==> src/rtl/jk_seq_pkg.sv <==
// Shared encodings for the JK counter sequencer: command ops, JK action
// codes and the controller state enum.
package jk_seq_pkg;

  typedef logic [1:0] op_t;
  typedef logic [1:0] jk_t;

  // Host command encodings on cmd_op
  localparam op_t OP_COUNT  = 2'b00;
  localparam op_t OP_CLEAR  = 2'b01;
  localparam op_t OP_PRESET = 2'b10;
  localparam op_t OP_RSVD   = 2'b11;

  // {J,K} action codes understood by the counter while en=1
  localparam jk_t JK_HOLD = 2'b00;
  localparam jk_t JK_CLR  = 2'b01;
  localparam jk_t JK_SET  = 2'b10;
  localparam jk_t JK_INC  = 2'b11;

  typedef enum logic [1:0] {
    ST_IDLE  = 2'd0,
    ST_RUN   = 2'd1,
    ST_CHECK = 2'd2,
    ST_DONE  = 2'd3
  } state_e;

endpackage

==> src/rtl/jk_counter_sequencer_if.sv <==
// Host-side command/status bundle of the sequencer. The host drives the
// command fields as master; the sequencer answers as slave.
interface jk_counter_sequencer_if
  import jk_seq_pkg::*;
#(
  parameter int WIDTH = 4
) ();

  logic             cmd_valid;
  logic             cmd_ready;
  op_t              cmd_op;
  logic [WIDTH-1:0] cmd_len;
  logic             stop;
  logic             busy;
  logic             done;
  logic             aborted;
  logic             err;

  modport master (
    output cmd_valid, cmd_op, cmd_len, stop,
    input  cmd_ready, busy, done, aborted, err
  );

  modport slave (
    input  cmd_valid, cmd_op, cmd_len, stop,
    output cmd_ready, busy, done, aborted, err
  );

endinterface

==> src/rtl/jk_counter_sequencer.sv <==
// Command-driven sequencer for an external JK binary counter. Turns COUNT,
// CLEAR and PRESET commands into per-cycle J/K/en drive, then compares the
// counter's value against the value the command should have produced.
module jk_counter_sequencer
  import jk_seq_pkg::*;
#(
  parameter int WIDTH = 4
) (
  input  logic                   clk,
  input  logic                   rst,
  jk_counter_sequencer_if.slave  cmd,
  input  logic [WIDTH-1:0]       ctr_count,
  output logic                   ctr_en,
  output logic                   ctr_j,
  output logic                   ctr_k,
  output logic                   ctr_rst_n
);

  state_e           state_q, state_d;
  logic [WIDTH-1:0] remaining_q, remaining_d;
  logic [WIDTH-1:0] expected_q, expected_d;
  jk_t              jk_q, jk_d;
  logic             err_q, err_d;
  logic             aborted_q, aborted_d;
  logic             ctr_rst_n_q, ctr_rst_n_d;
  logic             accept;

  // Command handshake: only take work once the counter is out of reset
  assign cmd.cmd_ready = (state_q == ST_IDLE) && ctr_rst_n_q;
  assign accept        = cmd.cmd_valid && cmd.cmd_ready;

  // Next-state, register loads and abort pulse generation
  always_comb begin
    state_d     = state_q;
    remaining_d = remaining_q;
    expected_d  = expected_q;
    jk_d        = jk_q;
    err_d       = err_q;
    aborted_d   = 1'b0;
    ctr_rst_n_d = 1'b1;

    case (state_q)
      ST_IDLE: begin
        if (accept) begin
          err_d = 1'b0;
          case (cmd.cmd_op)
            OP_COUNT: begin
              if (cmd.cmd_len != '0) begin
                remaining_d = cmd.cmd_len;
                // Wraps naturally at WIDTH bits
                expected_d  = ctr_count + cmd.cmd_len;
                jk_d        = JK_INC;
                state_d     = ST_RUN;
              end else begin
                expected_d  = ctr_count;
                jk_d        = JK_HOLD;
                state_d     = ST_CHECK;
              end
            end
            OP_CLEAR: begin
              remaining_d = WIDTH'(1);
              expected_d  = '0;
              jk_d        = JK_CLR;
              state_d     = ST_RUN;
            end
            OP_PRESET: begin
              remaining_d = WIDTH'(1);
              expected_d  = '1;
              jk_d        = JK_SET;
              state_d     = ST_RUN;
            end
            default: begin
              // Reserved op completes without touching the counter
              jk_d    = JK_HOLD;
              state_d = ST_DONE;
            end
          endcase
        end
      end

      ST_RUN: begin
        remaining_d = remaining_q - WIDTH'(1);
        // Stop beats the last-cycle transition; the action driven this
        // cycle still lands because en is already on the wire.
        if (cmd.stop) begin
          aborted_d = 1'b1;
          state_d   = ST_IDLE;
        end else if (remaining_q == WIDTH'(1)) begin
          state_d = ST_CHECK;
        end
      end

      ST_CHECK: begin
        if (ctr_count != expected_q) begin
          err_d = 1'b1;
        end
        state_d = ST_DONE;
      end

      ST_DONE: begin
        state_d = ST_IDLE;
      end

      default: begin
        state_d = ST_IDLE;
      end
    endcase
  end

  // State and field registers with synchronous reset
  always_ff @(posedge clk) begin
    if (rst) begin
      state_q     <= ST_IDLE;
      remaining_q <= '0;
      expected_q  <= '0;
      jk_q        <= JK_HOLD;
      err_q       <= 1'b0;
      aborted_q   <= 1'b0;
      ctr_rst_n_q <= 1'b0;
    end else begin
      state_q     <= state_d;
      remaining_q <= remaining_d;
      expected_q  <= expected_d;
      jk_q        <= jk_d;
      err_q       <= err_d;
      aborted_q   <= aborted_d;
      ctr_rst_n_q <= ctr_rst_n_d;
    end
  end

  // Moore outputs decoded from state and registered fields
  always_comb begin
    ctr_en      = 1'b0;
    ctr_j       = 1'b0;
    ctr_k       = 1'b0;
    if (state_q == ST_RUN) begin
      ctr_en = 1'b1;
      ctr_j  = jk_q[1];
      ctr_k  = jk_q[0];
    end
  end

  assign ctr_rst_n   = ctr_rst_n_q;
  assign cmd.busy    = (state_q != ST_IDLE);
  assign cmd.done    = (state_q == ST_DONE);
  assign cmd.aborted = aborted_q;
  assign cmd.err     = err_q;

endmodule
==> src/flat_wrapper.sv <==
// flat-port wrapper written by rule: the top's interface ports become plain ports
module jk_counter_sequencer_flat import jk_seq_pkg::*;
#(
  parameter int WIDTH = 4
)
  (clk, rst, ctr_count, ctr_en, ctr_j, ctr_k, ctr_rst_n, cmd_cmd_valid, cmd_cmd_op, cmd_cmd_len, cmd_stop, cmd_cmd_ready, cmd_busy, cmd_done, cmd_aborted, cmd_err);
  jk_counter_sequencer_if #(.WIDTH(WIDTH)) cmd_i ();
  input  logic clk;
  input  logic rst;
  input  logic [WIDTH-1:0] ctr_count;
  output logic ctr_en;
  output logic ctr_j;
  output logic ctr_k;
  output logic ctr_rst_n;
  input wire logic [$bits(cmd_i.cmd_valid)-1:0] cmd_cmd_valid;
  input wire logic [$bits(cmd_i.cmd_op)-1:0] cmd_cmd_op;
  input wire logic [$bits(cmd_i.cmd_len)-1:0] cmd_cmd_len;
  input wire logic [$bits(cmd_i.stop)-1:0] cmd_stop;
  output wire logic [$bits(cmd_i.cmd_ready)-1:0] cmd_cmd_ready;
  output wire logic [$bits(cmd_i.busy)-1:0] cmd_busy;
  output wire logic [$bits(cmd_i.done)-1:0] cmd_done;
  output wire logic [$bits(cmd_i.aborted)-1:0] cmd_aborted;
  output wire logic [$bits(cmd_i.err)-1:0] cmd_err;
  assign cmd_i.cmd_valid = cmd_cmd_valid;
  assign cmd_i.cmd_op = cmd_cmd_op;
  assign cmd_i.cmd_len = cmd_cmd_len;
  assign cmd_i.stop = cmd_stop;
  assign cmd_cmd_ready = cmd_i.cmd_ready;
  assign cmd_busy = cmd_i.busy;
  assign cmd_done = cmd_i.done;
  assign cmd_aborted = cmd_i.aborted;
  assign cmd_err = cmd_i.err;
  jk_counter_sequencer #(.WIDTH(WIDTH)) u_core (.clk(clk), .rst(rst), .cmd(cmd_i), .ctr_count(ctr_count), .ctr_en(ctr_en), .ctr_j(ctr_j), .ctr_k(ctr_k), .ctr_rst_n(ctr_rst_n));
endmodule
==> config.mk <==
export PLATFORM = asap7
export DESIGN_NAME = jk_counter_sequencer_flat
export DESIGN_NICKNAME = d
export VERILOG_FILES = /design/src/rtl/jk_seq_pkg.sv /design/src/rtl/jk_counter_sequencer_if.sv /design/src/rtl/jk_counter_sequencer.sv /design/src/flat_wrapper.sv
export SDC_FILE = /design/constraint.sdc
export NUM_CORES = 1
export LEC_CHECK = 0
export BUFFER_PORTS_ARGS = -buffer_cell BUFx4_ASAP7_75t_R
export CORE_UTILIZATION = 30
export CORNER = TC
export DETAILED_ROUTE_END_ITERATION = 16
export SYNTH_ARGS = -nofsm -noshare
export SYNTH_HDL_FRONTEND = slang
export SYNTH_SLANG_ARGS = --single-unit
==> constraint.sdc <==
# times in ps, capacitances in fF
create_clock -name clk -period 390 [get_ports clk]
set_input_delay 39 -clock clk [delete_from_list [all_inputs] [get_ports clk]]
set_output_delay 39 -clock clk [all_outputs]
set_load 10 [all_outputs]
Yosys cells after proc, flatten, opt, wreduce, memory -nomap -nowiden
Cells that the tools add are included.
{ "op_classes": {"addsub": 2, "eq_ne": 12, "mux": 22, "bitwise_logic": 1, "reduce_logical": 16} }
{ "op_table": {"columns": ["cell", "count"], "rows": [
  ["4-bit one-hot mux with 2 select lines", 2],
  ["4-bit two-way mux", 3],
  ["4-bit one-hot mux with 3 select lines", 1],
  ["2-bit two-way mux", 5],
  ["2-bit one-hot mux with 4 select lines", 1],
  ["1-bit two-way mux", 7],
  ["2-bit equality test (second input constant)", 3],
  ["3-bit inequality test (second input constant)", 2],
  ["2-bit one-hot mux with 3 select lines", 1],
  ["3-bit AND reduction", 2],
  ["2-bit nonzero test", 3],
  ["4-bit adder", 1],
  ["2-bit by 1-bit equality test with 1-bit output (second input constant)", 2],
  ["4-bit by 1-bit equality test with 1-bit output (second input constant)", 1],
  ["2-bit logical NOT", 2],
  ["2-bit by 1-bit inequality test with 1-bit output (second input constant)", 2],
  ["4-bit inequality test", 1],
  ["2-bit one-hot mux with 2 select lines", 1],
  ["2-bit AND reduction", 2],
  ["4-bit AND reduction", 1],
  ["4-bit nonzero test", 1],
  ["2-bit OR reduction", 2],
  ["4-bit by 1-bit subtractor with 4-bit output (second input constant)", 1],
  ["3-bit by 2-bit inequality test with 1-bit output (second input constant)", 1],
  ["4 further kinds", 5]
]} }
{ "totals": {"elab_cells": 60, "input_bits": 14, "out_inout_bits": 9, "regBits": 15} }

Depth between registers and ports, before layout
Gate-level depths: netlist of the first run.
{ "logic_depth": {"word_depth": 5, "mapped_depth": 7, "mapped_depth_nobuf": 7} }

Least setup slack after synthesis of the first run
No wires, ideal clock.
{ "synth_timing": {"path_type": "register to register", "startpoint": "register u_core.state_q[1]", "endpoint": "register u_core.remaining_q[2]", "arrival_time_ps": 256.3, "period_less_slack_ps": 274.0, "required_ps": 372.2, "setup_ps": 17.8, "stages_incl_launch_ff": 7, "path_slack_ps": 116.0, "n_path_buf": 1, "cell_sequence": "DFFHQNx1 -> BUFx2 -> NAND2x1 -> INVx1 -> AO21x1 -> OA21x2 -> OA21x2"} }
{ "synth_between": {"elab_chain_len": 5, "elab_cells_between_ends": 10, "classes_between": "eq/ne: 4; mux: 1; reduce/logical: 5"} }
{ "synth_rtl": {"columns": ["item", "line_no", "rtl"], "rows": [
  ["from (decl)", "jk_counter_sequencer.sv:19", "state_e state_q, state_d;"],
  ["from (signal assigned)", "jk_counter_sequencer.sv:121", "state_q <= state_d;"],
  ["2-bit logical NOT", "jk_counter_sequencer.sv:29, jk_counter_sequencer.sv:42", null],
  ["1-bit logical AND", "jk_counter_sequencer.sv:29", "assign cmd.cmd_ready = (state_q == ST_IDLE) && ctr_rst_n_q;"],
  ["1-bit logical AND", "jk_counter_sequencer.sv:30", "assign accept = cmd.cmd_valid && cmd.cmd_ready;"],
  ["2-bit by 1-bit inequality test with 1-bit output (no source line)", null, null],
  ["4-bit AND reduction (no source line)", null, null],
  ["to (signal assigned)", "jk_counter_sequencer.sv:122", "remaining_q <= remaining_d;"],
  ["to (decl)", "jk_counter_sequencer.sv:20", "logic [WIDTH-1:0] remaining_q, remaining_d;"]
]} }
Several ways; a longest one is shown, not always the timed one.
A chain may end at the register's enable or synchronous reset.

Worst setup path after layout of the first run
{ "layout_timing": {"startpoint": "register u_core.state_q[0]", "endpoint": "output ctr_en"} }
{ "layout_between": {"elab_chain_len": 2} }
{ "layout_rtl": {"columns": ["item", "line_no", "rtl"], "rows": [
  ["2-bit by 1-bit equality test with 1-bit output", "jk_counter_sequencer.sv:136", "if (state_q == ST_RUN) begin"],
  ["1-bit two-way mux", "jk_counter_sequencer.sv:136", null],
  ["to (decl)", "flat_wrapper.sv:11", "output logic ctr_en;"]
]} }
Every way passes these cells.

==> out/results.tsv, run 1 <==
stage	metric	value	unit
run_status	status	complete, no violations	
power_and_ir_drop	Logic pwr share	0.421	
floorplanning	initial core utilization	0.315	
drt	# DRC	0	
synthesis	FF+latch count, synth	15	
power_and_ir_drop	Lkg Pwr	15.2	nW
synthesis	post-synth cell types	30	
place	PortBufs	22	
floorplanning	Rows	25	
power_and_ir_drop	clock power share	0.178	
global_route	Total GRT Usage	0.0502	
sta	skew final	4.13	ps
drt	DRT iter0 DRCs	41	
power_and_ir_drop	Seq pwr share	0.402	
power_and_ir_drop	VDD IR max	0.00132	V
cells_and_area	Filler Cell Count	244	
sta	Slew @ Worst Pin	106	ps
sta	Fin. Hold Viols	0	
min_path	hold path depth	2	
setup_path	Critical R2R Launch	u_core.state_q[1]	
cells_and_area	share of cells above drive strength 1	0.450	
sta	Worst slew margin	0.668	
floorplanning	Total Die Area	81.4	um2
clock_network	H-tree levels	1	
drt	max layer used	M5	
setup_path	worst r2r dst	u_core.remaining_q[0]	
sta	setup_tns	0	ps
floorplanning	core outline area	47.0	um2
clock_network	deepest clock path buffer count	2	
synthesis	YS warnings	1	
global_route	first-pass GRT wire length	507	um
setup_path	Slowest cell on crit path	DFFHQNx1	
setup_path	crit path cell chain	INVx2 > NAND2x1 > INVx1 > BUFx4	
cells_and_area	most frequent cells in the layout	BUFx4 (22), INVx1 (15), DFFHQNx1 (15)	
drt	M4 Routed Length	27	um
clock_network	CTS buffer count	3	
sta	final setup margin	58.8	ps
clock_network	Clk pin slew, worst setup/hold paths	29	ps
synthesis	Seq/Total Area, Yosys	0.296	
drt	Antenna Nets Post-Route	0	
drt	Via Count	1137	
drt	routed length on M3	137	um
min_path	Hold Path Sink	u_core.expected_q[0]	
sta	Final Max Tran Viols	0	
power_and_ir_drop	Switching Fraction	0.364	
setup_path	CP max FO	8	
place	GPL Wtd Cong	0.511	
drt	wl on M2	128	um
setup_path	CP Data Required Time	351	ps
setup_path	Crit. End Element	primary output	
drt	DR WL/cell	1.60	um
synthesis	syn_area_per_cell	0.124	um2
drt	Detailed Route WL	304	um
cells_and_area	area grow syn2layout	23.5	%
global_route	largest net degree at the start of global routing	13	
synthesis	syn nets	134	
clock_network	clock sinks	15	
setup_path	Crit path max-delay family	buffers and inverters	
power_and_ir_drop	power per cell area	7890	nW/um2
clock_network	CTS tree	built	
sta	final setup fails	0	
global_route	grt total ovfl	0	
clock_network	Post-CTS Setup Bufs	0	
place	pre-CTS setup slack	102	ps
clock_network	Post-CTS Resized	0	
power_and_ir_drop	NetSw	0.0525	mW
setup_path	flop2flop setup slack	93	ps
setup_path	Setup crit start kind	flop	
setup_path	CP max stage delay	92	ps
min_path	HP Class	in2reg	
floorplanning	die height	9.02	um
clock_network	Worst-Skew Late Latency	44	ps
sta	RSZ-0062 raised after global routing	false	
flow_run	Max Cap Violations	0	
cells_and_area	area of the multi-input gates	9.20	um2
sta	fmax	3.02	GHz
power_and_ir_drop	Pint	0.0917	mW
place	dpl hpwl	246	um
synthesis	post-synthesis instance total	119	
clock_network	CTS Hold Bufs	0	
sta	Final Critical Period	331	ps
drt	Pre-antenna DRT Iters	2	
floorplanning	I/O pin count	23	
synthesis	Syn Std Cell Area	14.8	um2
setup_path	critical path class	reg2out	
setup_path	Reg2Reg Depth	5	
clock_network	Clock Tree Root	BUFx2	
setup_path	Critical Path AT	292	ps
cells_and_area	Antenna Cells	0	
sta	Final period util	0.849	
global_route	vias in the first global route	1096	
setup_path	worst path bufs/invs	3	
cells_and_area	Reg area	4.37	um2
drt	vias per inst	5.98	
floorplanning	Die Wd	9.02	um
cells_and_area	commonest non-fill, non-tap cell in the layout	BUFx4	
min_path	HP Start	rst	
cells_and_area	Final nets	156	
layer usage:
layer  global-route usage  up-vias
M1                      -      452
M2                  0.117      619
M3                 0.0911       58
M4                 0.0161        8
M5                 0.0213        0
M6                      0        0
M7                      0        -
cell usage after synthesis, drive strengths merged:
master / number / share of area
OAI21: 3 / 0.024
FA: 1 / 0.014
OA211: 5 / 0.039
AND4: 2 / 0.014
OA21: 8 / 0.055
AO21: 6 / 0.035
BUF: 5 / 0.034
AO32: 4 / 0.032
AND3: 2 / 0.012
INV: 16 / 0.048
OA33: 1 / 0.0099
AOI21: 2 / 0.016
NOR2: 10 / 0.059
MAJ: 2 / 0.018
AND2: 7 / 0.041
OR4: 4 / 0.028
DFFHQN: 15 / 0.30
AND5: 1 / 0.0079
XOR2: 1 / 0.011
AOI22: 1 / 0.0099
AOI221: 1 / 0.014
OR2: 3 / 0.018
OAI22: 1 / 0.0099
NAND2: 5 / 0.033
XNOR2: 8 / 0.087
AOI211: 1 / 0.012
OR3: 4 / 0.024
power by group through the flow:
stage	logic (mW)	registers (mW)	clock network, mW
detailed placement	0.0607	0.0599	0
global route	0.0632	0.0583	0.0272
floorplan	0.0518	0.0571	0
CTS	0.0608	0.0579	0.0258
finish	0.0607	0.0579	0.0256
global placement	0.0604	0.0598	0
layout make-up:
type,instances,area share
multi-input cells,83,0.503
well taps,50,0.0797
repair buffers,22,0.123
inverters,16,0.0391
flip-flops and latches,15,0.239
clock buffers,4,0.0159
state kept, by name, summed over array words and instances (netlist names):
signal,count
u_core.jk_q,2
u_core.cmd.aborted,1
u_core.state_q,2
u_core.remaining_q,4
u_core.expected_q,4
u_core.cmd.err,1
u_core.ctr_rst_n,1
metrics by stage:
step / instances / hold WS [ps] / util / power, mW / cell area (um2)
floorplan: 119 / 33.7 / - / 0.109 / 14.8
global placement: 186 / 62.8 / 0.383 / 0.120 / 18.0
detailed placement: 186 / 62.3 / 0.383 / 0.121 / 18.0
CTS: 190 / 11.9 / 0.389 / 0.145 / 18.3
global route: 190 / 10.5 / 0.389 / 0.149 / 18.3
finish: 190 / 12.7 / 0.389 / 0.144 / 18.3
worst max-delay path by stage:
| stage | startpoint | end | slack (ps) | cells after the start |
|---|---|---|---|---|
| floorplan | u_core.state_q[1] | u_core.remaining_q[2] | 116 | 6 |
| global placement | u_core.state_q[1] | u_core.remaining_q[0] | 104 | 5 |
| detailed placement | u_core.state_q[1] | u_core.remaining_q[0] | 102 | 5 |
| CTS | u_core.state_q[0] | ctr_en | 58 | 4 |
| global route | u_core.state_q[0] | ctr_en | 47 | 4 |
| finish | u_core.state_q[0] | ctr_en | 59 | 4 |
cells by family after synthesis:
logic type      Yosys count  share of synthesized area
flops                    15                      0.296
buf+inv                  21                     0.0828
compound gates           33                      0.256
fa+ha+maj                 3                     0.0315
xor+xnor                  9                     0.0975
simple gates             38                      0.236
Power figures use the tool's default switching activity.
==> inputs of run 2 (changes only) <==
==> constraint.sdc (replaced) <==
# times in ps, capacitances in fF
create_clock -name clk -period 320 [get_ports clk]
set_input_delay 32 -clock clk [delete_from_list [all_inputs] [get_ports clk]]
set_output_delay 32 -clock clk [all_outputs]
set_load 10 [all_outputs]
==> run 2 against run 1 <==
  * Critical path depth did not move
  * Sequential power is 20% higher
  * Routed wire length decreased by 0.99%
  * Register-to-register slack worse by 42 ps
  * Clock-buffer cell count is the same
  * Largest power group unchanged
  * Flip-flop and latch count did not move
  * Clock skew down 0.50 ps
  * Power up 30%
  * Setup slack got worse by 41 ps
==> out/results.tsv, run 2 (synthesis results as in run 1) <==
stage	metric	value	unit
setup_path	crit path cell chain	INVx2 > NAND2x1 > INVx1 > BUFx4	
power_and_ir_drop	power per cell area	10100	nW/um2
setup_path	Slowest cell on crit path	DFFHQNx2	
setup_path	CP Data Required Time	288	ps
clock_network	H-tree levels	1	
cells_and_area	share of cells above drive strength 1	0.461	
sta	Fin. Hold Viols	0	
place	dpl hpwl	245	um
setup_path	CP max FO	8	
floorplanning	Total Die Area	81.4	um2
setup_path	Worst Setup SP	u_core.state_q[0]	
power_and_ir_drop	Lkg Pwr	15.6	nW
drt	Via Count	1145	
clock_network	clock sinks	15	
drt	wl on M2	121	um
floorplanning	Rows	25	
power_and_ir_drop	Pint	0.122	mW
place	PortBufs	22	
cells_and_area	Filler Cell Count	241	
cells_and_area	Largest regs	u_core.expected_q x4, u_core.remaining_q x4	
power_and_ir_drop	Switching Fraction	0.348	
global_route	first-pass GRT wire length	515	um
setup_path	flop2flop setup slack	51	ps
drt	DR WL/cell	1.58	um
power_and_ir_drop	Logic pwr share	0.403	
global_route	largest net degree at the start of global routing	13	
cells_and_area	area grow syn2layout	25.1	%
setup_path	Critical R2R Launch	u_core.state_q[0]	
min_path	HP Class	in2reg	
setup_path	critical path class	reg2out	
clock_network	CTS tree	built	
cells_and_area	most frequent cells in the layout	BUFx4 (22), INVx1 (15), DFFHQNx1 (14)	
floorplanning	Die Wd	9.02	um
floorplanning	die height	9.02	um
place	Placed Instance Area	18.1	um2
setup_path	worst r2r dst	u_core.remaining_q[0]	
setup_path	Setup crit start kind	flop	
sta	Final Critical Period	303	ps
sta	skew final	3.63	ps
power_and_ir_drop	NetSw	0.0652	mW
min_path	hold path depth	2	
clock_network	CTS Hold Bufs	0	
global_route	grt total ovfl	0	
drt	DRT iter0 DRCs	19	
sta	Worst slew margin	0.760	
floorplanning	I/O pin count	23	
drt	Detailed Route WL	301	um
power_and_ir_drop	Seq pwr share	0.371	
floorplanning	core outline area	47.0	um2
cells_and_area	Antenna Cells	0	
power_and_ir_drop	VDD IR max	0.00192	V
clock_network	CTS buffer count	3	
sta	setup_tns	0	ps
sta	Final period util	0.945	
place	GPL Wtd Cong	0.486	
run_status	status	complete, no violations	
power_and_ir_drop	total power	0.187	mW
min_path	HP Start	rst	
clock_network	deepest clock path buffer count	2	
sta	Slew @ Worst Pin	76.7	ps
drt	Antenna Nets Post-Route	0	
power_and_ir_drop	clock power share	0.226	
drt	routed length on M3	138	um
setup_path	Critical Path AT	271	ps
drt	vias per inst	5.99	
sta	final setup fails	0	
setup_path	Reg2Reg Depth	5	
clock_network	Clk pin slew, worst setup/hold paths	30	ps
clock_network	Clock Tree Root	BUFx2	
drt	# DRC	0	
drt	Pre-antenna DRT Iters	2	
clock_network	Worst-Skew Late Latency	45	ps
cells_and_area	Final nets	157	
cells_and_area	Finished Cell Area	18.5	um2
drt	M4 Routed Length	31	um
cells_and_area	commonest non-fill, non-tap cell in the layout	BUFx4	
flow_run	Max Cap Violations	0	
global_route	vias in the first global route	1104	
sta	RSZ-0062 raised after global routing	false	
min_path	Hold Path Sink	u_core.expected_q[2]	
floorplanning	initial core utilization	0.315	
setup_path	CP max stage delay	82	ps
sta	fmax	3.31	GHz
global_route	Total GRT Usage	0.0509	
setup_path	Crit. End Element	primary output	
sta	Final Max Tran Viols	0	
## run 2: cell count changes in the layout (fill, tap and decap cells not counted), sizes merged
cell and delta:
BUF +1
## run 2: layout make-up
class	count	area [um2]	area share
multi-input combinational	83	9.20	0.497
timing repair buffer	23	2.33	0.126
tap	50	1.46	0.0787
sequential	15	4.39	0.237
inverter	16	0.714	0.0386
clock buffer	4	0.423	0.0228
## run 2: how the worst max path moves through the flow
stage,endpoint,slack (ps),depth (start not counted)
2_1_floorplan,u_core.remaining_q[2],46,6
3_3_place_gp,u_core.remaining_q[0],47,5
3_5_place_dp,u_core.remaining_q[0],44,5
4_1_cts,ctr_en,0.8,4
5_1_grt,ctr_en,6,4
6_report,ctr_en,17,4
## run 2: repair_timing
| item | 4_1_cts | 5_1_grt |
|---|---|---|
| resized for setup | 0 | 1 |
| setup buffers | 0 | 0 |
| setup endpoints to repair | 0 | 1 |
## run 2: layer usage
metal  vias up  GRT usage  part of all wire
M7           -          0                 0
M6           0          0                 0
M5           0     0.0185             0.033
M4          10     0.0193              0.10
M3          73     0.0939              0.46
M2         608      0.117              0.40
M1         454          -                 -
## run 2: power groups by stage
stage / Sequential, mW / Combinational [mW] / Clock, mW
finish: 0.0695 / 0.0756 / 0.0423
detailed placement: 0.0717 / 0.0755 / 0
floorplan: 0.0696 / 0.0632 / 0
global route: 0.0699 / 0.0786 / 0.0442
CTS: 0.0693 / 0.0758 / 0.0421
global placement: 0.0718 / 0.0753 / 0
## run 2: worst max-delay path, delay by kind of cell (launching register included)
| family | cells | cell delay (ps) |
|---|---|---|
| buffers and inverters | 3 | 99 |
| flip-flops | 1 | 82 |
| AND/OR/NAND/NOR | 1 | 41 |
## run 2: through the flow
step                      utilization  hold slack, ps  setup slack [ps]  instances
after floorplan                     -            26.7              46.0        119
after global placement          0.384            56.8              47.3        187
after detailed placement        0.384            56.5              43.6        187
after CTS                       0.393            2.75             0.776        191
after global routing            0.394            1.49              6.24        191
final                           0.394            2.74              17.5        191
==> inputs of run 3 (changes only) <==
--- a/config.mk
+++ b/config.mk
@@ -9,6 +9,7 @@
 export CORE_UTILIZATION = 30
 export CORNER = TC
 export DETAILED_ROUTE_END_ITERATION = 16
+export GPL_TIMING_DRIVEN = 0
 export SYNTH_ARGS = -nofsm -noshare
 export SYNTH_HDL_FRONTEND = slang
 export SYNTH_SLANG_ARGS = --single-unit
==> run 3 against run 2 <==
  * Routed wire length fell by 1.7%
  * Sequential power fell by 3%
  * Die area did not move
  * First-iteration DRC count fell by 11%
  * Register-to-register slack improved by 3 ps
  * Combinational power rose by 4.9%
  * Non-clock buffer count rose by 3
  * Cell area rose by 0.95%
  * Critical endpoint unchanged
==> out/results.tsv, run 3 (synthesis results as in run 1) <==
stage	metric	value	unit
cells_and_area	Final Core Density	0.398	
drt	DRT iter0 DRCs	17	
global_route	vias in the first global route	1119	
power_and_ir_drop	Switching Fraction	0.358	
clock_network	CTS buffer count	3	
setup_path	CP Data Required Time	288	ps
cells_and_area	commonest non-fill, non-tap cell in the layout	BUFx4	
cells_and_area	area of the multi-input gates	9.20	um2
sta	RSZ-0062 raised after global routing	false	
drt	wl on M2	125	um
power_and_ir_drop	power per cell area	9490	nW/um2
cells_and_area	area grow syn2layout	26.3	%
power_and_ir_drop	Logic pwr share	0.447	
sta	Final Critical Period	298	ps
sta	Worst slew margin	0.807	
sta	skew final	3.07	ps
setup_path	Reg2Reg Depth	6	
setup_path	Crit. End Element	primary output	
cells_and_area	Largest regs	u_core.expected_q x4, u_core.remaining_q x4	
setup_path	flop2flop setup slack	54	ps
power_and_ir_drop	Seq pwr share	0.381	
place	dpl hpwl	244	um
clock_network	deepest clock path buffer count	2	
clock_network	CTS tree	built	
clock_network	Post-CTS Resized	0	
sta	fmax	3.35	GHz
drt	Antenna Nets Post-Route	0	
place	pre-CTS setup slack	60.1	ps
drt	routed length on M3	134	um
setup_path	critical path class	reg2out	
drt	# DRC	0	
clock_network	Clock Tree Root	BUFx2	
drt	vias per inst	5.86	
floorplanning	core outline area	47.0	um2
setup_path	Critical Path AT	266	ps
sta	Final Max Tran Viols	0	
drt	DR WL/cell	1.53	um
floorplanning	initial core utilization	0.315	
cells_and_area	Filler Cell Count	253	
cells_and_area	Final nets	160	
floorplanning	I/O pin count	23	
clock_network	Clk pin slew, worst setup/hold paths	28	ps
power_and_ir_drop	VDD IR max	0.00177	V
drt	Via Count	1136	
clock_network	H-tree levels	1	
global_route	largest net degree at the start of global routing	11	
clock_network	Post-CTS Setup Bufs	0	
power_and_ir_drop	Lkg Pwr	15.8	nW
drt	Detailed Route WL	296	um
power_and_ir_drop	NetSw	0.0635	mW
sta	Slew @ Worst Pin	61.8	ps
setup_path	worst r2r dst	u_core.remaining_q[0]	
flow_run	Max Cap Violations	0	
setup_path	crit path to	ctr_en	
floorplanning	die height	9.02	um
sta	final setup margin	21.9	ps
clock_network	CTS Hold Bufs	0	
setup_path	Setup crit start kind	flop	
global_route	Total GRT Usage	0.0495	
global_route	grt total ovfl	0	
clock_network	Worst-Skew Late Latency	43	ps
place	PortBufs	21	
global_route	first-pass GRT wire length	503	um
drt	M4 Routed Length	25	um
min_path	HP Class	in2reg	
floorplanning	Die Wd	9.02	um
setup_path	Worst Setup SP	u_core.state_q[1]	
sta	setup_tns	0	ps
floorplanning	Total Die Area	81.4	um2
power_and_ir_drop	Pint	0.114	mW
sta	Fin. Hold Viols	0	
cells_and_area	Antenna Cells	0	
run_status	status	complete, no violations	
clock_network	clock sinks	15	
power_and_ir_drop	clock power share	0.172	
cells_and_area	share of cells above drive strength 1	0.465	
setup_path	CP max FO	10	
setup_path	Critical R2R Launch	u_core.state_q[0]	
drt	Pre-antenna DRT Iters	2	
cells_and_area	most frequent cells in the layout	BUFx4 (21), INVx1 (15), DFFHQNx1 (15)	
sta	Final period util	0.932	
sta	final setup fails	0	
cells_and_area	Reg area	4.37	um2
place	GPL Wtd Cong	0.484	
floorplanning	Rows	25	
==> run 3: cell count changes in the layout (fill, tap and decap cells not counted), sizes merged <==
cell and change:
BUF +3
==> run 3: final cells by class <==
type,instances,share of cell area
tap,50,0.0780
timing repair buffer,21,0.115
buffer,5,0.0273
clock buffer,4,0.0156
multi-input combinational,83,0.492
sequential,15,0.234
inverter,16,0.0382
==> run 3: worst min-delay path by stage <==
stage | start | end | cells past startpoint
2_1_floorplan | rst | u_core.expected_q[2] | 1
3_3_place_gp | rst | u_core.expected_q[2] | 2
3_5_place_dp | rst | u_core.expected_q[2] | 2
4_1_cts | rst | u_core.expected_q[2] | 2
5_1_grt | rst | u_core.expected_q[2] | 2
6_report | rst | u_core.expected_q[2] | 2
==> run 3: worst max-delay path, cell delays in order, from the launching register on <==
cell      delay, ps
DFFHQNx1         65
BUFx2            41
NAND2x1          41
INVx1            30
BUFx4            45
==> run 3: metrics by stage <==
stage	instance area (um2)	instances	hold slack (ps)	power, mW
3_3_place_gp	18.4	190	56.5	0.149
2_1_floorplan	14.8	119	26.7	0.133
4_1_cts	18.7	194	4.61	0.179
6_report	18.7	194	5.57	0.177
3_5_place_dp	18.4	190	57.0	0.149
5_1_grt	18.7	194	3.40	0.184
==> run 3: power by group through the flow <==
stage | combinational [mW] | sequential [mW] | clock [mW]
floorplan | 0.0632 | 0.0696 | 0
global placement | 0.0791 | 0.0700 | 0
detailed placement | 0.0794 | 0.0701 | 0
CTS | 0.0795 | 0.0677 | 0.0315
global route | 0.0826 | 0.0681 | 0.0329
finish | 0.0793 | 0.0676 | 0.0304
==> run 3: metal layers <==
| metal | up-vias | track usage | part of all wire |
|---|---|---|---|
| M7 | - | 0 | 0 |
| M5 | 0 | 0.0191 | 0.030 |
| M1 | 460 | - | - |
| M3 | 57 | 0.0939 | 0.45 |
| M6 | 0 | 0 | 0 |
| M4 | 10 | 0.0156 | 0.084 |
| M2 | 609 | 0.113 | 0.42 |
